The PDK used here is IHP SG13G2 with a modified .lib file: the timing, capacitance and power values were changed, while the .lef, .gds and wire RC files are unchanged. All results below are for the modified .lib, and differ from what the original PDK gives.

$ cat src/rtl/lpf_capture.sv
// lpf_capture: skip settling samples, capture N filter samples into RAM, track min/max, read back in order
module lpf_capture #(
    parameter int DW    = 8,
    parameter int DEPTH = 128,
    parameter int AW    = 7,
    parameter int SKIP  = 16
) (
    input  logic          clk,
    input  logic          rst,
    input  logic [DW-1:0] in_dat,
    input  logic          in_en,
    input  logic          start,
    input  logic [AW:0]   num,
    input  logic          rd_en,
    output logic [DW-1:0] rd_dat,
    output logic          rd_vld,
    output logic          rd_last,
    output logic          busy,
    output logic          done,
    output logic [AW:0]   cap_cnt,
    output logic [DW-1:0] min_dat,
    output logic [DW-1:0] max_dat
);
    localparam logic [1:0] ST_IDLE = 2'd0;
    localparam logic [1:0] ST_SKIP = 2'd1;
    localparam logic [1:0] ST_CAP  = 2'd2;
    localparam logic [1:0] ST_DONE = 2'd3;
    localparam int SW = (SKIP > 0) ? $clog2(SKIP + 1) : 1;

    logic [1:0]    state;
    logic [AW:0]   n_tgt;
    logic [AW-1:0] rd_ptr;
    logic [SW-1:0] skip_cnt;
    logic [DW-1:0] mem [DEPTH];
    logic          idle_or_done;
    logic [AW:0]   num_clamp;

    assign idle_or_done = (state == ST_IDLE) || (state == ST_DONE);
    assign num_clamp    = (num == '0 || num > (AW+1)'(DEPTH)) ? (AW+1)'(DEPTH) : num;
    assign busy         = (state == ST_SKIP) || (state == ST_CAP);
    assign done         = (state == ST_DONE);

    // capture RAM write port, never cleared by reset
    always_ff @(posedge clk)
        if (rst && state == ST_CAP && in_en)
            mem[cap_cnt[AW-1:0]] <= in_dat;

    // control FSM, statistics and read-back port
    always_ff @(posedge clk) begin
        if (!rst) begin
            state    <= ST_IDLE;
            n_tgt    <= '0;
            rd_ptr   <= '0;
            skip_cnt <= '0;
            cap_cnt  <= '0;
            rd_dat   <= '0;
            rd_vld   <= 1'b0;
            rd_last  <= 1'b0;
            min_dat  <= '1;
            max_dat  <= '0;
        end else begin
            rd_vld  <= 1'b0;
            rd_last <= 1'b0;
            if (idle_or_done && start) begin
                n_tgt    <= num_clamp;
                cap_cnt  <= '0;
                skip_cnt <= '0;
                rd_ptr   <= '0;
                min_dat  <= '1;
                max_dat  <= '0;
                state    <= (SKIP == 0) ? ST_CAP : ST_SKIP;
            end else if (state == ST_SKIP && in_en) begin
                skip_cnt <= skip_cnt + 1'b1;
                if (skip_cnt == SW'(SKIP - 1))
                    state <= ST_CAP;
            end else if (state == ST_CAP && in_en) begin
                cap_cnt <= cap_cnt + 1'b1;
                min_dat <= (in_dat < min_dat) ? in_dat : min_dat;
                max_dat <= (in_dat > max_dat) ? in_dat : max_dat;
                if (cap_cnt + 1'b1 == n_tgt)
                    state <= ST_DONE;
            end else if (state == ST_DONE && rd_en) begin
                rd_dat  <= mem[rd_ptr];
                rd_vld  <= 1'b1;
                rd_last <= ({1'b0, rd_ptr} == n_tgt - 1'b1);
                rd_ptr  <= ({1'b0, rd_ptr} == n_tgt - 1'b1) ? '0 : rd_ptr + 1'b1;
            end
        end
    end
endmodule

$ cat config.mk
export PLATFORM = ihp-sg13g2
export DESIGN_NAME = lpf_capture
export DESIGN_NICKNAME = d
export VERILOG_FILES = /design/src/rtl/lpf_capture.sv
export SDC_FILE = /design/constraint.sdc
export NUM_CORES = 1
export LEC_CHECK = 0
export BUFFER_PORTS_ARGS = -buffer_cell sg13g2_buf_1
export CAP_MARGIN = 20
export CORE_MARGIN = 35
export CORE_UTILIZATION = 35
export CTS_CLUSTER_DIAMETER = 50
export CTS_CLUSTER_SIZE = 4
export DETAILED_ROUTE_END_ITERATION = 8
export GPL_ROUTABILITY_DRIVEN = 0
export LIB_FILES = /design/modified/sg13g2_stdcell_typ_1p20V_25C.lib
export PLACE_DENSITY_LB_ADDON = 0.2
export SETUP_SLACK_MARGIN = 0.2
export SLEW_MARGIN = 40
export SYNTH_ARGS = -nofsm -noshare
export SYNTH_HDL_FRONTEND = slang
export SYNTH_SLANG_ARGS = --single-unit
$ cat constraint.sdc
create_clock -name clk -period 2.05 [get_ports clk]
set_input_delay 0.41 -clock clk [delete_from_list [all_inputs] [get_ports clk]]
set_output_delay 0.41 -clock clk [all_outputs]
set_load 0.01 [all_outputs]
$ cat ihp-sg13g2_excerpts/config.mk
# From ihp-sg13g2/config.mk (excerpt)
# The design's config.mk overrides what is set with ?=.
export DONT_USE_CELLS += \
sg13g2_lgcp_1 \
sg13g2_sighold \
sg13g2_slgcp_1 \
sg13g2_dfrbp_2
export IO_PLACER_V ?= Metal2
export IO_PLACER_H ?= Metal3
export CORE_MARGIN ?= 17.5
export PLACE_DENSITY ?= 0.65
export MIN_ROUTING_LAYER    ?= Metal2
export MAX_ROUTING_LAYER    ?= Metal5
$ cat ihp-sg13g2_excerpts/tech.lef
# From ihp-sg13g2/lef/sg13g2_tech.lef (excerpt)
LAYER Metal1
  TYPE ROUTING ;
  DIRECTION HORIZONTAL ;
  PITCH 0.42 ;
  WIDTH 0.16 ;
END Metal1
LAYER Metal2
  TYPE ROUTING ;
  DIRECTION VERTICAL ;
  PITCH 0.48 ;
  WIDTH 0.20 ;
END Metal2
LAYER Metal3
  TYPE ROUTING ;
  DIRECTION HORIZONTAL ;
  PITCH 0.42 ;
  WIDTH 0.20 ;
END Metal3
LAYER Metal4
  TYPE ROUTING ;
  DIRECTION VERTICAL ;
  PITCH 0.48 ;
  WIDTH 0.20 ;
END Metal4
LAYER Metal5
  TYPE ROUTING ;
  DIRECTION HORIZONTAL ;
  PITCH 0.42 ;
  WIDTH 0.20 ;
END Metal5
# From ihp-sg13g2/lef/sg13g2_stdcell.lef (excerpt)
SITE CoreSite
  CLASS CORE ;
  SIZE 0.48 BY 3.78 ;
END CoreSite
$ cat ihp-sg13g2_excerpts/setRC.tcl
# From ihp-sg13g2/setRC.tcl (excerpt)
# Resistance in kohm and capacitance in pF, per um of wire. Final timing uses extracted values instead.
set_layer_rc -layer Metal2 -resistance 2.53519E-03 -capacitance 1.69121E-04
set_layer_rc -layer Metal3 -resistance 1.54329E-03 -capacitance 1.82832E-04
set_layer_rc -layer Metal4 -resistance 6.31424E-04 -capacitance 1.66454E-04
set_layer_rc -layer Metal5 -resistance 6.84051E-04 -capacitance 8.57431E-05
set_wire_rc -signal -resistance 2.07259E-03 -capacitance 1.73072E-04
set_wire_rc -clock -resistance 2.48603E-03 -capacitance 1.44812E-04
$ cat ihp-sg13g2_excerpts/modified/cells.lib
/* Modified .lib (not the original IHP SG13G2 values) */
/* An excerpt, not the whole library; the values are the modified ones that the flow read. Cells:
   for some kinds of gate, the type with the most total area after synthesis (run 1). Some cells of
   the worst setup path after layout (run 1) are included. Some of that path's arcs have their delay
   table, with only the index points near the path's slews and loads. Of an arc's conditions, only
   those that set its delay on the path are kept. The other tables are samples, cut to their first
   index points. Everything else is left out. */
/* /design/modified/sg13g2_stdcell_typ_1p20V_25C.lib (modified) */
library (sg13g2_stdcell_typ_1p20V_25C) {
  delay_model : table_lookup;
  capacitive_load_unit (1,pf);
  leakage_power_unit : "1pW";
  time_unit : "1ns";
  voltage_unit : "1V";
  nom_voltage : 1.2;
  power_lut_template (POWER_7x7ds1) {
    variable_1 : input_transition_time;
    variable_2 : total_output_net_capacitance;
  }
  lu_table_template (TIMING_DELAY_7x7ds1) {
    variable_1 : input_net_transition;
    variable_2 : total_output_net_capacitance;
  }
  power_lut_template (passive_POWER_7x1ds1) {
    variable_1 : input_transition_time;
  }
  cell (sg13g2_a21oi_2) {
    area : 14.5152;
    pin (Y) {
      direction : "output";
      function : "!((A1*A2)+B1)";
      timing () {
        related_pin : "B1";
        timing_sense : negative_unate;
        timing_type : combinational;
        when : "(A1 * !A2)";
        cell_rise (TIMING_DELAY_7x7ds1) {
          index_1 ("0.0186, 0.0966");
          index_2 ("0.001, 0.0468");
          values ( \
            "0.049445, 0.217954", \
            "0.0812468, 0.261294" \
          );
        }
      }
    }
    pin (A1) {
      direction : "input";
      capacitance : 0.00598743;
      rise_capacitance : 0.00593085;
      fall_capacitance : 0.006044;
    }
    pin (A2) {
      direction : "input";
      capacitance : 0.00626269;
      rise_capacitance : 0.0063565;
      fall_capacitance : 0.00616888;
    }
    pin (B1) {
      direction : "input";
      capacitance : 0.00580931;
      rise_capacitance : 0.0059551;
      fall_capacitance : 0.00566352;
    }
  }
  cell (sg13g2_a221oi_1) {
    area : 14.5152;
    cell_leakage_power : 252.57;
    pin (Y) {
      direction : "output";
      function : "!((A1*A2)+(B1*B2)+C1)";
    }
    pin (A1) {
      direction : "input";
      capacitance : 0.00305555;
      rise_capacitance : 0.00302949;
      fall_capacitance : 0.00308161;
    }
    pin (A2) {
      direction : "input";
      capacitance : 0.00309254;
      rise_capacitance : 0.00314228;
      fall_capacitance : 0.00304282;
    }
    pin (B1) {
      direction : "input";
      capacitance : 0.00301227;
      rise_capacitance : 0.0030037;
      fall_capacitance : 0.00302084;
    }
    pin (B2) {
      direction : "input";
      capacitance : 0.00311121;
      rise_capacitance : 0.00317781;
      fall_capacitance : 0.00304462;
    }
    pin (C1) {
      direction : "input";
      capacitance : 0.00294158;
      rise_capacitance : 0.00302137;
      fall_capacitance : 0.00286178;
    }
  }
  cell (sg13g2_and2_1) {
    area : 9.072;
    cell_leakage_power : 235.313;
    pin (X) {
      direction : "output";
      function : "(A*B)";
      timing () {
        related_pin : "A";
        timing_sense : positive_unate;
        timing_type : combinational;
        cell_rise (TIMING_DELAY_7x7ds1) {
          index_1 ("0.0186, 0.0966");
          index_2 ("0.001, 0.0234");
          values ( \
            "0.0636456, 0.129679", \
            "0.0945477, 0.161515" \
          );
        }
      }
    }
    pin (A) {
      direction : "input";
      capacitance : 0.00254256;
      rise_capacitance : 0.00254437;
      fall_capacitance : 0.00254074;
    }
    pin (B) {
      direction : "input";
      capacitance : 0.00253612;
      rise_capacitance : 0.0025895;
      fall_capacitance : 0.00248274;
    }
  }
  cell (sg13g2_buf_16) {
    area : 45.36;
    pin (X) {
      direction : "output";
      function : "A";
      timing () {
        related_pin : "A";
        timing_sense : positive_unate;
        timing_type : combinational;
        cell_fall (TIMING_DELAY_7x7ds1) {
          index_1 ("0.0186, 0.0966, 0.174");
          index_2 ("0.001, 0.3744");
          values ( \
            "0.0770099, 0.158063", \
            "0.122192, 0.204823", \
            "0.15219, 0.237313" \
          );
        }
      }
    }
    pin (A) {
      direction : "input";
      capacitance : 0.0189254;
      rise_capacitance : 0.0192427;
      fall_capacitance : 0.018608;
    }
  }
  cell (sg13g2_buf_4) {
    area : 14.5152;
    cell_leakage_power : 661.214;
    pin (X) {
      direction : "output";
      function : "A";
    }
    pin (A) {
      direction : "input";
      capacitance : 0.00410939;
      rise_capacitance : 0.00428371;
      fall_capacitance : 0.00393507;
    }
  }
  cell (sg13g2_dfrbpq_1) {
    area : 48.9888;
    cell_leakage_power : 1066.98;
    pin (Q) {
      direction : "output";
      function : "IQ";
    }
    pin (CLK) {
      direction : "input";
      capacitance : 0.00229883;
      rise_capacitance : 0.00246456;
      fall_capacitance : 0.00210549;
      internal_power () {
        rise_power (passive_POWER_7x1ds1) {
          index_1 ("0.0186, 0.0966");
          values ( \
            "0.0118201, 0.0114067" \
          );
        }
      }
    }
    pin (D) {
      direction : "input";
      capacitance : 0.00117828;
      rise_capacitance : 0.00116991;
      fall_capacitance : 0.00118667;
    }
    pin (RESET_B) {
      direction : "input";
      capacitance : 0.00422193;
      rise_capacitance : 0.00423017;
      fall_capacitance : 0.00421506;
    }
    ff (IQ,IQN) {
      clear : "RESET_B'";
      clocked_on : "CLK";
      next_state : "D";
    }
  }
  cell (sg13g2_dfrbpq_2) {
    area : 50.8032;
    pin (Q) {
      direction : "output";
      function : "IQ";
      timing () {
        related_pin : "CLK";
        timing_sense : non_unate;
        timing_type : rising_edge;
        cell_fall (TIMING_DELAY_7x7ds1) {
          index_1 ("0.0186, 0.0966");
          index_2 ("0.001, 0.0468");
          values ( \
            "0.271877, 0.373545", \
            "0.333128, 0.434679" \
          );
        }
      }
    }
    pin (CLK) {
      direction : "input";
      capacitance : 0.00230662;
      rise_capacitance : 0.00247263;
      fall_capacitance : 0.00211294;
    }
    pin (D) {
      direction : "input";
      capacitance : 0.00118132;
      rise_capacitance : 0.00117306;
      fall_capacitance : 0.00118959;
    }
    pin (RESET_B) {
      direction : "input";
      capacitance : 0.0042585;
      rise_capacitance : 0.0042671;
      fall_capacitance : 0.00425133;
    }
    ff (IQ,IQN) {
      clear : "RESET_B'";
      clocked_on : "CLK";
      next_state : "D";
    }
  }
  cell (sg13g2_inv_1) {
    area : 5.4432;
    cell_leakage_power : 79.384;
    pin (Y) {
      direction : "output";
      function : "!(A)";
      timing () {
        related_pin : "A";
        timing_sense : negative_unate;
        timing_type : combinational;
        cell_rise (TIMING_DELAY_7x7ds1) {
          index_1 ("0.0186, 0.0966, 0.174");
          index_2 ("0.001, 0.0234, 0.039");
          values ( \
            "0.0238551, 0.0984804, 0.148639", \
            "0.0462067, 0.14776, 0.199917", \
            "0.0573728, 0.186795, 0.245035" \
          );
        }
      }
    }
    pin (A) {
      direction : "input";
      capacitance : 0.00263805;
      rise_capacitance : 0.00268566;
      fall_capacitance : 0.00259045;
    }
  }
  cell (sg13g2_mux2_1) {
    area : 18.144;
    cell_leakage_power : 339.948;
    pin (X) {
      direction : "output";
      function : "(!S*A0)+(S*A1)";
      timing () {
        related_pin : "A1";
        timing_sense : positive_unate;
        timing_type : combinational;
        cell_rise (TIMING_DELAY_7x7ds1) {
          index_1 ("0.0186, 0.0966");
          index_2 ("0.001, 0.0234, 0.039");
          values ( \
            "0.0636204, 0.126577, 0.164106", \
            "0.0919168, 0.15628, 0.193944" \
          );
        }
      }
      internal_power () {
        related_pin : "S";
        rise_power (POWER_7x7ds1) {
          index_1 ("0.0186, 0.0966");
          index_2 ("0.001, 0.0234");
          values ( \
            "0.00762449, 0.00794419", \
            "0.00754776, 0.00785125" \
          );
        }
      }
    }
    pin (A0) {
      direction : "input";
      capacitance : 0.00311422;
      rise_capacitance : 0.00316177;
      fall_capacitance : 0.00306665;
    }
    pin (A1) {
      direction : "input";
      capacitance : 0.00323076;
      rise_capacitance : 0.00327813;
      fall_capacitance : 0.0031834;
    }
    pin (S) {
      direction : "input";
      capacitance : 0.00565635;
      rise_capacitance : 0.00570818;
      fall_capacitance : 0.00560451;
    }
  }
  cell (sg13g2_mux4_1) {
    area : 38.1024;
    pin (X) {
      direction : "output";
      function : "(A0*(!S0*!S1))+(A1*(S0*!S1))+(A2*(!S0*S1))+(A3*(S0*S1))";
      timing () {
        related_pin : "A0";
        timing_sense : positive_unate;
        timing_type : combinational;
        cell_rise (TIMING_DELAY_7x7ds1) {
          index_1 ("0.0966, 0.174");
          index_2 ("0.001, 0.0234");
          values ( \
            "0.146584, 0.215226", \
            "0.170283, 0.23974" \
          );
        }
      }
      timing () {
        related_pin : "S0";
        timing_sense : negative_unate;
        timing_type : combinational;
        when : "(A2 * !A3 * S1)";
        cell_rise (TIMING_DELAY_7x7ds1) {
          index_1 ("0.0186, 0.0966, 0.174");
          index_2 ("0.039, 0.0648");
          values ( \
            "0.259299, 0.321576", \
            "0.291439, 0.35373", \
            "0.312946, 0.375288" \
          );
        }
      }
    }
    pin (A0) {
      direction : "input";
      capacitance : 0.00311629;
      rise_capacitance : 0.00316499;
      fall_capacitance : 0.00306759;
    }
    pin (A1) {
      direction : "input";
      capacitance : 0.00309091;
      rise_capacitance : 0.00313662;
      fall_capacitance : 0.00304521;
    }
    pin (A2) {
      direction : "input";
      capacitance : 0.00311478;
      rise_capacitance : 0.00316154;
      fall_capacitance : 0.00306802;
    }
    pin (A3) {
      direction : "input";
      capacitance : 0.00318395;
      rise_capacitance : 0.0032294;
      fall_capacitance : 0.00313849;
    }
    pin (S0) {
      direction : "input";
      capacitance : 0.00923863;
      rise_capacitance : 0.0110103;
      fall_capacitance : 0.00746693;
    }
    pin (S1) {
      direction : "input";
      capacitance : 0.00562022;
      rise_capacitance : 0.0056821;
      fall_capacitance : 0.00555834;
    }
  }
  cell (sg13g2_nand2_1) {
    area : 7.2576;
    cell_leakage_power : 95.8698;
    pin (Y) {
      direction : "output";
      function : "!(A*B)";
      timing () {
        related_pin : "A";
        timing_sense : negative_unate;
        timing_type : combinational;
        cell_rise (TIMING_DELAY_7x7ds1) {
          index_1 ("0.0186, 0.0966, 0.174");
          index_2 ("0.001, 0.0234");
          values ( \
            "0.0243083, 0.0929405", \
            "0.046765, 0.138579", \
            "0.0579719, 0.17474" \
          );
        }
      }
    }
    pin (A) {
      direction : "input";
      capacitance : 0.00259734;
      rise_capacitance : 0.00263488;
      fall_capacitance : 0.0025598;
    }
    pin (B) {
      direction : "input";
      capacitance : 0.00268031;
      rise_capacitance : 0.00278643;
      fall_capacitance : 0.00257418;
    }
  }
  cell (sg13g2_nor2_1) {
    area : 7.2576;
    cell_leakage_power : 140.141;
    pin (Y) {
      direction : "output";
      function : "!(A+B)";
    }
    pin (A) {
      direction : "input";
      capacitance : 0.00297987;
      rise_capacitance : 0.00295194;
      fall_capacitance : 0.0030078;
    }
    pin (B) {
      direction : "input";
      capacitance : 0.00286068;
      rise_capacitance : 0.00293291;
      fall_capacitance : 0.00278843;
    }
  }
  cell (sg13g2_nor2_2) {
    area : 10.8864;
    pin (Y) {
      direction : "output";
      function : "!(A+B)";
      timing () {
        related_pin : "B";
        timing_sense : negative_unate;
        timing_type : combinational;
        cell_fall (TIMING_DELAY_7x7ds1) {
          index_1 ("0.0186, 0.0966");
          index_2 ("0.001, 0.0234, 0.039");
          values ( \
            "0.022128, 0.0533236, 0.0728615", \
            "0.0432693, 0.0974958, 0.122573" \
          );
        }
      }
    }
    pin (A) {
      direction : "input";
      capacitance : 0.00568725;
      rise_capacitance : 0.00564245;
      fall_capacitance : 0.00573206;
    }
    pin (B) {
      direction : "input";
      capacitance : 0.00549223;
      rise_capacitance : 0.0056361;
      fall_capacitance : 0.00534836;
    }
  }
  cell (sg13g2_o21ai_1) {
    area : 9.072;
    cell_leakage_power : 135.505;
    pin (Y) {
      direction : "output";
      function : "!((A1+A2)*B1)";
      timing () {
        related_pin : "A1";
        timing_sense : negative_unate;
        timing_type : combinational;
        cell_rise (TIMING_DELAY_7x7ds1) {
          index_1 ("0.0186, 0.0966, 0.174");
          index_2 ("0.001, 0.0234");
          values ( \
            "0.0601573, 0.201264", \
            "0.0858135, 0.230429", \
            "0.102496, 0.255389" \
          );
        }
      }
      internal_power () {
        related_pin : "B1";
        rise_power (POWER_7x7ds1) {
          index_1 ("0.0186, 0.0966");
          index_2 ("0.001, 0.0234, 0.039");
          values ( \
            "0.00167436, 0.0021821, 0.00217457", \
            "0.00152273, 0.00194875, 0.00198728" \
          );
        }
      }
    }
    pin (A1) {
      direction : "input";
      capacitance : 0.0030344;
      rise_capacitance : 0.00311776;
      fall_capacitance : 0.00295103;
    }
    pin (A2) {
      direction : "input";
      capacitance : 0.00300654;
      rise_capacitance : 0.00317479;
      fall_capacitance : 0.00283829;
    }
    pin (B1) {
      direction : "input";
      capacitance : 0.00288867;
      rise_capacitance : 0.00296966;
      fall_capacitance : 0.00280768;
    }
  }
  cell (sg13g2_or2_1) {
    area : 9.072;
    cell_leakage_power : 172.343;
    pin (X) {
      direction : "output";
      function : "(A+B)";
      timing () {
        related_pin : "A";
        timing_sense : positive_unate;
        timing_type : combinational;
        cell_rise (TIMING_DELAY_7x7ds1) {
          index_1 ("0.0186, 0.0966");
          index_2 ("0.001, 0.0234, 0.039");
          values ( \
            "0.05073, 0.110107, 0.149197", \
            "0.0841774, 0.144025, 0.183163" \
          );
        }
      }
    }
    pin (A) {
      direction : "input";
      capacitance : 0.00241938;
      rise_capacitance : 0.00241011;
      fall_capacitance : 0.00242863;
    }
    pin (B) {
      direction : "input";
      capacitance : 0.00225118;
      rise_capacitance : 0.00230198;
      fall_capacitance : 0.00220036;
    }
  }
  cell (sg13g2_tiehi) {
    area : 7.2576;
    cell_leakage_power : 73.1633;
    pin (L_HI) {
      direction : "output";
      function : "1";
    }
  }
  cell (sg13g2_xnor2_1) {
    area : 14.5152;
    cell_leakage_power : 198.662;
    pin (Y) {
      direction : "output";
      function : "!(A^B)";
      timing () {
        related_pin : "A";
        timing_sense : non_unate;
        timing_type : combinational;
        cell_rise (TIMING_DELAY_7x7ds1) {
          index_1 ("0.0186, 0.0966, 0.174");
          index_2 ("0.001, 0.0234, 0.039");
          values ( \
            "0.0750666, 0.257253, 0.381359", \
            "0.113074, 0.301645, 0.426253", \
            "0.136685, 0.339986, 0.465671" \
          );
        }
      }
    }
    pin (A) {
      direction : "input";
      capacitance : 0.00556557;
      rise_capacitance : 0.00559843;
      fall_capacitance : 0.00553271;
    }
    pin (B) {
      direction : "input";
      capacitance : 0.00503743;
      rise_capacitance : 0.00505851;
      fall_capacitance : 0.00501634;
    }
  }
}
The following results are with the modified .lib, not the original.
== Cells and area after synthesis (run 1), for the excerpt's cell types ==
{| class="wikitable"
|+ Cells by type
! library cell !! number !! area (sq um)
|-
| dfrbpq_1 || 1080 || 52907.9
|-
| mux2_1 || 653 || 11848.0
|-
| mux4_1 || 271 || 10325.8
|-
| o21ai_1 || 497 || 4508.8
|-
| nand2_1 || 538 || 3904.6
|-
| buf_4 || 254 || 3686.9
|-
| nor2_1 || 74 || 537.1
|-
| a221oi_1 || 28 || 406.4
|-
| xnor2_1 || 14 || 203.2
|-
| and2_1 || 22 || 199.6
|-
| inv_1 || 26 || 141.5
|-
| a21oi_2 || 6 || 87.1
|-
| or2_1 || 9 || 81.6
|-
| buf_16 || 1 || 45.4
|-
| nor2_2 || 4 || 43.5
|-
| tiehi || 1 || 7.3
|-
| types not in the excerpt (23) || 584 || 5752.4
|-
| total || 4062 || 94687.0
|}

== Worst setup path after layout (run 1), arc by arc ==
With extracted wires. A load is pins plus wire; the timer also models wire resistance, so a delay can differ from the table's value at that load.

* Path kind: reg2reg
* Clock arrival at the launching flip-flop: 0.5737 ns

{| class="wikitable"
|+ Arc by arc
! library cell !! arc !! transitions !! wire delay to the input (ns) !! input transition (ns) !! fanout !! load capacitance (pF) !! cell delay (ns) !! output arrival (ns)
|-
| dfrbpq_2 || CLK to Q || rise to fall || 0.0000 || 0.0252 || 2 || 0.0144 || 0.3067 || 0.8804
|-
| buf_8 || A to X || fall to fall || 0.0001 || 0.0571 || 5 || 0.0697 || 0.1271 || 1.0076
|-
| buf_16 || A to X || fall to fall || 0.0045 || 0.0515 || 3 || 0.0357 || 0.1035 || 1.1156
|-
| buf_16 || A to X || fall to fall || 0.0011 || 0.0287 || 4 || 0.0382 || 0.0907 || 1.2075
|-
| buf_16 || A to X || fall to fall || 0.0011 || 0.0282 || 2 || 0.0256 || 0.0879 || 1.2964
|-
| buf_2 || A to X || fall to fall || 0.0003 || 0.0256 || 1 || 0.0210 || 0.1113 || 1.4080
|-
| buf_16 || A to X || fall to fall || 0.0002 || 0.0537 || 4 || 0.0444 || 0.1067 || 1.5149
|-
| buf_8 || A to X || fall to fall || 0.0008 || 0.0305 || 1 || 0.0099 || 0.0876 || 1.6034
|-
| mux4_1 || S0 to X || fall to rise || 0.0001 || 0.0241 || 1 || 0.0450 || 0.2748 || 1.8783
|-
| mux4_1 || A0 to X || rise to rise || 0.0026 || 0.1663 || 1 || 0.0057 || 0.1825 || 2.0634
|-
| mux2_1 || A1 to X || rise to rise || 0.0001 || 0.0430 || 1 || 0.0144 || 0.1101 || 2.1736
|-
| nor2_2 || B to Y || rise to fall || 0.0003 || 0.0626 || 1 || 0.0105 || 0.0527 || 2.2266
|-
| a21oi_2 || B1 to Y || fall to rise || 0.0002 || 0.0767 || 1 || 0.0141 || 0.1237 || 2.3505
|-
| nor2b_2 || A to Y || rise to fall || 0.0003 || 0.1150 || 1 || 0.0115 || 0.0694 || 2.4202
|-
| nor4_2 || B to Y || fall to rise || 0.0002 || 0.0463 || 1 || 0.0029 || 0.1420 || 2.5623
|}

* Data arrival time: 2.5624 ns
* Required time: 2.3924 ns
* Setup slack: -0.1699 ns

The following results are with the modified .lib, not the original.
==> results of run 1 <==
how the worst min path moves through the flow:
stage / endpoint / slack [ns] / depth (start not counted)
after floorplan: mem[101][3]$_DFFE_PP_ / 0.38 / 2
after global placement: mem[99][6]$_DFFE_PP_ / 0.39 / 2
after detailed placement: mem[93][3]$_DFFE_PP_ / 0.40 / 2
after CTS: n_tgt[7]$_SDFFE_PN0P_ / 0.02 / 3
after global routing: n_tgt[7]$_SDFFE_PN0P_ / 0.04 / 3
final: n_tgt[7]$_SDFFE_PN0P_ / 0.19 / 3
repair_timing:
item,4_1_cts,5_1_grt
endpoints found under the setup margin,971,875
hold buffers,7,0
setup buffers,28,35
endpoints found under the hold margin,7,0
gates resized for setup,184,287
pin swaps,39,56
worst max-delay path, cell delays in order (launching register included):
cell      delay, ns
dfrbpq_2       0.31
buf_8          0.13
buf_16         0.10
buf_16         0.09
buf_16         0.09
buf_2          0.11
buf_16         0.11
buf_8          0.09
mux4_1         0.27
mux4_1         0.18
mux2_1         0.11
nor2_2         0.05
a21oi_2        0.12
nor2b_2        0.07
nor4_2         0.14
power by group:
| group | total (W) | switching, W | internal (W) |
|---|---|---|---|
| Sequential | 0.0306 | 0.0000113 | 0.0305 |
| Combinational | 0.000696 | 0.000567 | 0.000128 |
| Clock | 0.0332 | 0.00992 | 0.0233 |
metal layers:
metal   vias to the layer above  share of wire  wire [um]  track usage
Metal1                    18320              -          -            -
Metal2                    16210           0.53     112900       0.1825
Metal3                      391           0.45      96030       0.1302
Metal4                        5          0.016       3305    0.0009540
Metal5                        -        0.00020         42            0
cell families (layout without fill, tap and decap cells):
group,Yosys count,in the layout,share of synthesized area
mux,924,924,0.2342
simple gates,884,884,0.07527
buf+inv,538,1396,0.06640
other cells,1,1080,0.00007665
compound gates,608,608,0.06117
xor+xnor,27,27,0.004139
flops,1080,1080,0.5588
layout by cell type, fill, tap and decap left out, types with 11 or more instances in the layout:
master,netlist,routed
nand2_1,538,387
tiehi,1,1080
mux4_1,271,271
nor3_2,7,20
a21oi_1,37,31
nand2_2,26,177
o21ai_1,497,497
inv_2,4,17
and2_1,22,20
buf_2,73,163
xor2_1,13,13
buf_16,1,426
nor2_1,74,57
a22oi_1,29,29
dfrbpq_1,1080,1063
inv_1,26,24
buf_1,153,428
a21o_1,11,11
dfrbpq_2,0,17
nand4_1,13,13
a221oi_1,28,28
buf_4,254,80
a21oi_2,6,12
nor2b_1,14,12
buf_8,25,249
nand3_1,37,37
xnor2_1,14,14
nor2_2,4,21
nand2b_1,79,78
mux2_1,653,653
nor3_1,36,23
sequential cells by signal, summed over array words and instances, names as in the netlist, 2 cells and up:
register and flops:
mem 1024, skip_cnt 5, rd_dat 8, n_tgt 8, state 2, min_dat 8, rd_ptr 7, max_dat 8
cap_cnt 8
final cells by class:
cell class              count  area (um^2)
flip-flops and latches   1080        52940
inverters                  32        196.0
clock buffers             415        18290
multi-input cells        2443        36260
tie cells                1080         7838
fillers                 14540       138900
clock inverters            11        79.83
repair buffers            938        12770
stage by stage:
stage / setup WS (ns) / total power, W / hold WS, ns
after global placement: -0.3491 / 0.03146 / 0.3940
after CTS: -0.1920 / 0.06453 / 0.02356
final: -0.1699 / 0.06445 / 0.1862
after global routing: -0.2747 / 0.06573 / 0.04394
after detailed placement: -0.8276 / 0.03146 / 0.3992
after floorplan: 0.2132 / 0.03121 / 0.3817
==> results.txt, run 1 <==
arrival time at the worst endpoint = 2.56 ns
fraction of final layout cells with drive strength greater than 1 = 0.1992
endpoint of the worst setup timing path = rd_dat[0]$_SDFFE_PN0P_
origin of the critical flop-to-flop path = rd_ptr[0]$_SDFFE_PP0P_
clock tree sinks = 1,080
drt first pass iters = 4
CP Capture Type = register
Fmax achieved = 450.5 MHz
Overall Global Routing Usage = 0.07727
destination of the worst register-to-register timing path = rd_dat[0]$_SDFFE_PN0P_
buffer levels on the longest clock path = 4
area overhead of the layout relative to synthesis = 35.57%
vias in the first global route = 37,360
startpoint type of the worst setup path = register
Worst slew margin = 0.8175
H-Tree Level Count = 6
count of different cell masters after synthesis = 39
leading register cell type out of synthesis = dfrbpq_1
max-capacitance violation count = 0
beginning of the worst hold path = num[7]
failing checks = fanout limit, setup timing
placement row count = 136
largest net degree at the start of global routing = 17
final period demand of the worst path = 2.220 ns
chip height = 590.1 um
required time at the worst-slack endpoint = 2.39 ns
starting density of the core = 0.3543
n_taps = 0
Avg WL per Cell = 35.38 um
post-DP HPWL = 158,200 um
floorplan die area = 348,300 um^2
Critical Path Start = rd_ptr[0]$_SDFFE_PP0P_
leakage power of the design = 13,410 nW
most frequent cell after synthesis = dfrbpq_1
pins over their fanout limit = 1
I/O pin cnt = 57
Post-layout nets = 5,956
via count = 34,930
buffers added on ports = 56
clock slew at reported path FFs = 0.03 ns
largest fanout on the critical path = 5
Placed Cells incl. Taps = 5,504
library cell occupying the most area in the post-synthesis netlist = dfrbpq_1
path category of the worst min-delay check = input pin to register
global-route wire length before repair = 305,600 um
synthesized area = 94,690 um^2
Period Utilization, post-route = 1.083
Warnings, synthesis = 1
post-route core utilization = 0.4804
instance area at placement = 106,600 um^2
Inserted Diodes = 0
flop and latch count out of synthesis = 1,080
post-route clock skew = 0.01276 ns
non-filler instance count after layout = 5,999
Fin. Hold Viols = 0
status = finished, violations left
measured slew at the worst slew-check pin = 0.4575 ns
die span in x = 590.1 um
number of DRC markers in iteration 0 = 1,446
number of instances in the synthesized netlist = 4,062
initial antenna violation count = 0
Std-Cell Core Area = 267,200 um^2
detailed-route DRC error count = 0
CTS tree = built
setup slack after layout = -0.1699 ns
Overflow after GRT = 0
mean instance size in the synthesized netlist = 23.31 um^2
worst reg2reg setup slack = -0.17 ns
Power per Cell Area = 502.0 nW/um^2
clock insertion delay at the later pin of the skew report = 0.57 ns
startpoint-to-endpoint class of the critical path = register to register
number of slew-limit violations in the final report = 0
commonest cells in the synthesized netlist = dfrbpq_1 (1,080), mux2_1 (653), nand2_1 (538), o21ai_1 (497), mux4_1 (271)
largest cells by area after synthesis = dfrbpq_1 (56%), mux2_1 (13%), mux4_1 (11%), o21ai_1 (4.8%), nand2_1 (4.1%)
cell at the root of the clock tree = buf_16
share of the synthesized area in the top cell type = 0.5588
Setup Total Neg Slack = -0.9479 ns
Max rail drop VDD = 11.92 mV
setup violation total in the final timing report = 8
Routed Wire Length = 212,200 um
post-route cell area = 128,400 um^2
part of the Yosys area used for sequential elements = 0.5588
vias per cell = 5.822
RSZ-0062 raised after global routing = yes
antenna viol nets, final = 0
clock buffers created by TritonCTS = 360
number of cells traversed by the worst register-to-register path = 14
Power figures use the tool's default switching activity.
==> inputs of run 2 (changes only) <==
- CTS_BUF_LIST: unset -> sg13g2_buf_4 sg13g2_buf_8
The following results are with the modified .lib, not the original.
==> results.txt, run 2 (synthesis gave the netlist of run 1 again) <==
post-route core utilization = 0.4497 (was 0.4804)
placement row count = 136 (unchanged)
Std-Cell Core Area = 267,200 um^2 (unchanged)
Setup Total Neg Slack = -0.9547 ns (was -0.9479 ns)
setup violation total in the final timing report = 8 (unchanged)
Period Utilization, post-route = 1.103 (was 1.083)
slowest library cell on the worst path = dfrbpq_2 (unchanged)
post-DP HPWL = 158,200 um (unchanged)
global-route wire length before repair = 303,400 um (was 305,600 um)
Max rail drop VDD = 7.518 mV (was 11.92 mV)
Fmax achieved = 442.4 MHz (was 450.5 MHz)
Worst slew margin = 0.8155 (was 0.8175)
cell at the root of the clock tree = buf_8 (was buf_16)
buffer levels on the longest clock path = 4 (unchanged)
leading cell type in the layout, fill and taps excluded = tiehi (unchanged)
via count = 34,950 (was 34,930)
Overflow after GRT = 0 (unchanged)
buffers added on ports = 56 (unchanged)
antenna viol nets, final = 0 (unchanged)
clock tree sinks = 1,080 (unchanged)
wire length on Metal2 = 111,700 um (was 112,900 um)
Metal3 wire len = 95,380 um (was 96,030 um)
die span in x = 590.1 um (unchanged)
largest fanout on the critical path = 6 (was 5)
starting density of the core = 0.3543 (unchanged)
number of cells traversed by the worst register-to-register path = 15 (was 14)
measured slew at the worst slew-check pin = 0.4626 ns (was 0.4575 ns)
number of DRC markers in iteration 0 = 1,492 (was 1,446)
initial antenna violation count = 0 (unchanged)
vias per cell = 5.817 (was 5.822)
failing checks = fanout limit, setup timing (unchanged)
Avg WL per Cell = 35.04 um (was 35.38 um)
clock buffers created by TritonCTS = 360 (unchanged)
path category of the worst min-delay check = input pin to register (unchanged)
series of cell instances along the critical path = buf_8 > buf_16 > buf_2 > buf_8 > buf_8 > o21ai_1 > a221oi_1 > buf_2 > buf_1 > o21ai_1 > nand2_2 > buf_8 > mux4_1 > nor3_2 > nor3_2 (was buf_8 > buf_16 > buf_16 > buf_16 > buf_2 > buf_16 > buf_8 > mux4_1 > mux4_1 > mux2_1 > nor2_2 > a21oi_2 > nor2b_2 > nor4_2)
floorplan die area = 348,300 um^2 (unchanged)
pins over their fanout limit = 1 (unchanged)
RSZ-0062 raised after global routing = yes (unchanged)
clock insertion delay at the later pin of the skew report = 0.65 ns (was 0.57 ns)
H-Tree Level Count = 6 (unchanged)
clock slew at reported path FFs = 0.03 ns (about the same)
commonest non-fill, non-tap cells in the layout = tiehi (1,080), dfrbpq_1 (1,063), buf_8 (679) (was tiehi (1,080), dfrbpq_1 (1,063), mux2_1 (653))
destination of the worst register-to-register timing path = rd_dat[5]$_SDFFE_PN0P_ (was rd_dat[0]$_SDFFE_PN0P_)
final period demand of the worst path = 2.261 ns (was 2.220 ns)
flip-flop count of the largest register after layout = 1,024 (unchanged)
fraction of final layout cells with drive strength greater than 1 = 0.2066 (was 0.1992)
Power per Cell Area = 417.0 nW/um^2 (was 502.0 nW/um^2)
vias in the first global route = 37,250 (was 37,360)
number of slew-limit violations in the final report = 0 (unchanged)
Post-layout nets = 5,964 (was 5,956)
drt first pass iters = 4 (unchanged)
Endpoint, Worst Hold = n_tgt[7]$_SDFFE_PN0P_ (unchanged)
CP Capture Type = register (unchanged)
required time at the worst-slack endpoint = 2.50 ns (was 2.39 ns)
chip height = 590.1 um (unchanged)
max-capacitance violation count = 0 (unchanged)
Overall Global Routing Usage = 0.07665 (was 0.07727)
startpoint-to-endpoint class of the critical path = register to register (unchanged)
startpoint type of the worst setup path = register (unchanged)
setup slack after layout = -0.2105 ns (was -0.1699 ns)
CTS tree = built (unchanged)
worst setup timing slack at the placement stage = -0.8276 ns (unchanged)
area overhead of the layout relative to synthesis = 26.91% (was 35.57%)
Fin. Hold Viols = 0 (unchanged)
Routed Wire Length = 210,500 um (was 212,200 um)
leakage power of the design = 13,500 nW (was 13,410 nW)
largest net degree at the start of global routing = 17 (unchanged)
Metal4 wire length = 3499 um (was 3305 um)
status = finished, violations left (unchanged)
origin of the critical flop-to-flop path = rd_ptr[0]$_SDFFE_PP0P_ (unchanged)
I/O pin cnt = 57 (unchanged)
detailed-route DRC error count = 0 (unchanged)
number of cells traversed by the worst hold path = 3 (unchanged)
n_taps = 0 (unchanged)
beginning of the worst hold path = start (was num[7])
Post-Route Hold Slack = 0.1724 ns (was 0.1862 ns)
CP dominant cell by count = buf_8 (was buf_16)
delay of the slowest cell on the worst path = 0.31 ns (about the same)
post-route clock skew = 0.02629 ns (was 0.01276 ns)
arrival time at the worst endpoint = 2.72 ns (was 2.56 ns)
worst reg2reg setup slack = -0.21 ns (was -0.17 ns)
-- run 2: cell count changes in the layout (fill, tap and decap cells not counted), sizes merged --
cell / before / now
dlygate4sd3: 7 / 8
inv: 43 / 57
buf: 1346 / 1339
antennanp: 0 / 1
-- run 2: final cells by class --
type / count / area (um^2)
clock buffer: 401 / 9458
sequential: 1080 / 52940
antenna: 1 / 5.443
inverter: 32 / 196.0
tie: 1080 / 7838
fill: 15290 / 147100
timing repair buffer: 946 / 13190
multi-input combinational: 2443 / 36390
clock inverter: 25 / 156.0
-- run 2: worst max path at each step --
stage,slack (ns),cells after the start,to,from
floorplan,0.21,9,rd_dat[5]$_SDFFE_PN0P_,rd_ptr[0]$_SDFFE_PP0P_
global placement,-0.35,11,rd_dat[2]$_SDFFE_PN0P_,rd_ptr[0]$_SDFFE_PP0P_
detailed placement,-0.83,12,rd_dat[4]$_SDFFE_PN0P_,rd_ptr[1]$_SDFFE_PP0P_
CTS,-0.19,16,rd_dat[5]$_SDFFE_PN0P_,rd_ptr[0]$_SDFFE_PP0P_
global route,-0.28,16,rd_dat[5]$_SDFFE_PN0P_,rd_ptr[0]$_SDFFE_PP0P_
finish,-0.21,15,rd_dat[5]$_SDFFE_PN0P_,rd_ptr[0]$_SDFFE_PP0P_
-- run 2: per-stage QoR --
step / instance area, um^2 / total power (W) / std cells
after detailed placement: 106600 / 0.03146 / 5504
final: 120200 / 0.05011 / 6008
after global routing: 120200 / 0.05137 / 6007
after CTS: 118300 / 0.05019 / 5976
after global placement: 106500 / 0.03146 / 5499
after floorplan: 102500 / 0.03121 / 5141
-- run 2: critical path, delay by kind of cell (launching register included) --
family,cells,cell delay (ns)
mux,1,0.16
flops,1,0.31
compound gates,3,0.38
buf+inv,8,0.90
simple gates,3,0.29
-- run 2: report_power, final --
part           switching, W  total, W  internal, W
Sequential        0.0000112    0.0305       0.0305
Combinational      0.000563  0.000692     0.000128
Clock               0.00716    0.0189       0.0117
-- run 2: routing by layer --
layer | vias to the layer above | GRT usage | part of all wire
Metal5 | - | 0.00008716 | 0
Metal4 | 0 | 0.0008480 | 0.017
Metal3 | 422 | 0.1297 | 0.45
Metal2 | 16180 | 0.1803 | 0.53
Metal1 | 18350 | - | -
-- run 2: what timing repair did --
| item | 4_1_cts | 5_1_grt |
|---|---|---|
| gates cloned | 0 | 0 |
| endpoints found under the setup margin | 990 | 951 |
| hold buffers | 8 | 0 |
| pin swaps | 46 | 48 |
| hold endpoints to repair | 8 | 0 |
| resized for setup | 254 | 293 |
| setup buffers | 39 | 31 |
==> inputs of run 3 (changes only) <==
- clock period: 2.05 -> 2.8 ns (I/O delays scaled with it)
The following results are with the modified .lib, not the original.
==> results.txt, run 3 (synthesis gave the netlist of run 1 again) <==
status = finished, violations left (unchanged)
failing checks = fanout limit (was fanout limit, setup timing)
Power per Cell Area = 328.3 nW/um^2 (was 417.0 nW/um^2)
area occupied by registers = 52,910 um^2 (was 52,940 um^2)
Setup Total Neg Slack = 0 ns (was -0.9547 ns)
placement row count = 136 (unchanged)
number of cells traversed by the worst register-to-register path = 10 (was 15)
Post-layout nets = 5,667 (was 5,964)
cell at the root of the clock tree = buf_8 (unchanged)
clock buffers created by TritonCTS = 357 (was 360)
setup violation total in the final timing report = 0 (was 8)
number of slew-limit violations in the final report = 0 (unchanged)
pins over their fanout limit = 1 (unchanged)
measured slew at the worst slew-check pin = 0.6253 ns (was 0.4626 ns)
clock tree sinks = 1,080 (unchanged)
clock insertion delay at the later pin of the skew report = 0.65 ns (about the same)
Std-Cell Core Area = 267,200 um^2 (unchanged)
Overflow after GRT = 0 (unchanged)
CP Capture Type = register (unchanged)
post-DP HPWL = 154,400 um (was 158,200 um)
setup slack after layout = 0.3605 ns (was -0.2105 ns)
floorplan die area = 348,300 um^2 (unchanged)
initial antenna violation count = 4 (was 0)
chip height = 590.1 um (unchanged)
CTS tree = built (unchanged)
largest fanout on the critical path = 8 (was 6)
Fin. Hold Viols = 0 (unchanged)
flip-flop count of the largest register after layout = 1,024 (unchanged)
vias per cell = 5.924 (was 5.817)
vias in the first global route = 36,330 (was 37,250)
buffer levels on the longest clock path = 4 (unchanged)
I/O pin cnt = 57 (unchanged)
post-route clock skew = 0.02660 ns (was 0.02629 ns)
origin of the critical flop-to-flop path = rd_ptr[1]$_SDFFE_PP0P_ (was rd_ptr[0]$_SDFFE_PP0P_)
antenna viol nets, final = 0 (unchanged)
path category of the worst min-delay check = input pin to register (unchanged)
Fmax achieved = 409.9 MHz (was 442.4 MHz)
buffers added on ports = 56 (unchanged)
Filler cells = 15,760 (was 15,290)
Inserted Diodes = 0 (was 1)
arrival time at the worst endpoint = 2.84 ns (was 2.72 ns)
Endpoint, Worst Hold = n_tgt[3]$_SDFFE_PN0P_ (was n_tgt[7]$_SDFFE_PN0P_)
drt first pass iters = 4 (unchanged)
destination of the worst register-to-register timing path = rd_dat[4]$_SDFFE_PN0P_ (was rd_dat[5]$_SDFFE_PN0P_)
leading cell type in the layout, fill and taps excluded = tiehi (unchanged)
fraction of final layout cells with drive strength greater than 1 = 0.1114 (was 0.2066)
worst reg2reg setup slack = 0.36 ns (was -0.21 ns)
clock slew at reported path FFs = 0.03 ns (about the same)
required time at the worst-slack endpoint = 3.20 ns (was 2.50 ns)
Routed Wire Length = 204,600 um (was 210,500 um)
final period demand of the worst path = 2.440 ns (was 2.261 ns)
number of DRC markers in iteration 0 = 1,346 (was 1,492)
n_taps = 0 (unchanged)
overall power of the completed layout = 0.03661 W (was 0.05011 W)
startpoint-to-endpoint class of the critical path = register to register (unchanged)
H-Tree Level Count = 6 (unchanged)
wire length on Metal2 = 104,700 um (was 111,700 um)
Period Utilization, post-route = 0.8713 (was 1.103)
commonest non-fill, non-tap cells in the layout = tiehi (1,080), dfrbpq_1 (1,078), mux2_1 (653) (was tiehi (1,080), dfrbpq_1 (1,063), buf_8 (679))
beginning of the worst hold path = num[3] (was start)
via count = 33,810 (was 34,950)
die span in x = 590.1 um (unchanged)
max-capacitance violation count = 0 (unchanged)
number of cells traversed by the worst hold path = 3 (unchanged)
Max rail drop VDD = 12.40 mV (was 7.518 mV)
worst setup timing slack at the placement stage = 0.03226 ns (was -0.8276 ns)
multi-input combinational cell area = 35,510 um^2 (was 36,390 um^2)
area overhead of the layout relative to synthesis = 17.76% (was 26.91%)
Avg WL per Cell = 35.85 um (was 35.04 um)
Overall Global Routing Usage = 0.07490 (was 0.07665)
Metal3 wire len = 96,200 um (was 95,380 um)
leakage power of the design = 13,790 nW (was 13,500 nW)
startpoint type of the worst setup path = register (unchanged)
detailed-route DRC error count = 0 (unchanged)
global-route wire length before repair = 295,100 um (was 303,400 um)
Metal4 wire length = 3751 um (was 3499 um)
largest net degree at the start of global routing = 17 (unchanged)
starting density of the core = 0.3543 (unchanged)
Worst slew margin = 0.7506 (was 0.8155)
RSZ-0062 raised after global routing = yes (unchanged)
[run 3: worst max-delay path, cell delays in order (launching register included)]
cell,delay (ns)
dfrbpq_2,0.43
buf_8,0.19
buf_2,0.24
buf_4,0.23
buf_4,0.20
mux4_1,0.16
mux4_1,0.23
nand2b_1,0.11
o21ai_1,0.06
a21o_1,0.22
a221oi_1,0.11
[run 3: worst max-delay path by stage]
stage | start | to | slack (ns) | cells after the start
detailed placement | in_en | mem[97][1]$_DFFE_PP_ | 0.03 | 8
CTS | state[1]$_SDFFE_PP0P_ | mem[97][1]$_DFFE_PP_ | 0.23 | 9
global placement | in_en | mem[97][1]$_DFFE_PP_ | 0.04 | 8
finish | rd_ptr[1]$_SDFFE_PP0P_ | rd_dat[4]$_SDFFE_PN0P_ | 0.36 | 10
global route | state[1]$_SDFFE_PP0P_ | mem[58][4]$_DFFE_PP_ | 0.16 | 8
floorplan | in_dat[4] | min_dat[2]$_SDFFE_PP1P_ | 0.87 | 11
[run 3: metrics by stage]
step	area (um^2)	util	instances	hold slack (ns)
after CTS	111400	0.4169	5704	0.03714
after floorplan	102500	-	5141	0.3817
after detailed placement	101800	0.3810	5284	0.4006
final	111500	0.4173	5707	0.1737
after global placement	101800	0.3810	5283	0.3951
after global routing	111500	0.4173	5707	0.02710
[run 3: final cells by class]
type / count / area share
Multi-Input combinational cell: 2443 / 0.3185
Clock buffer: 401 / 0.08482
Inverter: 32 / 0.001741
Tie cell: 1080 / 0.07029
Sequential cell: 1080 / 0.4745
Timing Repair Buffer: 652 / 0.04914
Clock inverter: 19 / 0.001009
[run 3: routing by layer]
metal / up-vias / GRT usage / part of all wire
Metal5: - / 0 / 0
Metal4: 0 / 0.001943 / 0.018
Metal3: 349 / 0.1302 / 0.47
Metal2: 15750 / 0.1709 / 0.51
Metal1: 17710 / - / -
[run 3: timing repair]
action | 4_1_cts | 5_1_grt
endpoints found under the setup margin | 7 | 60
pin swaps | 1 | 5
hold buffers | 0 | 0
setup buffers | 0 | 3
gates resized for setup | 4 | 18
[run 3: power by group]
group	internal, W	total, W	switching [W]
clock	0.00857	0.0138	0.00521
combinational	0.0000699	0.000472	0.000401
sequential	0.0223	0.0223	0.00000945
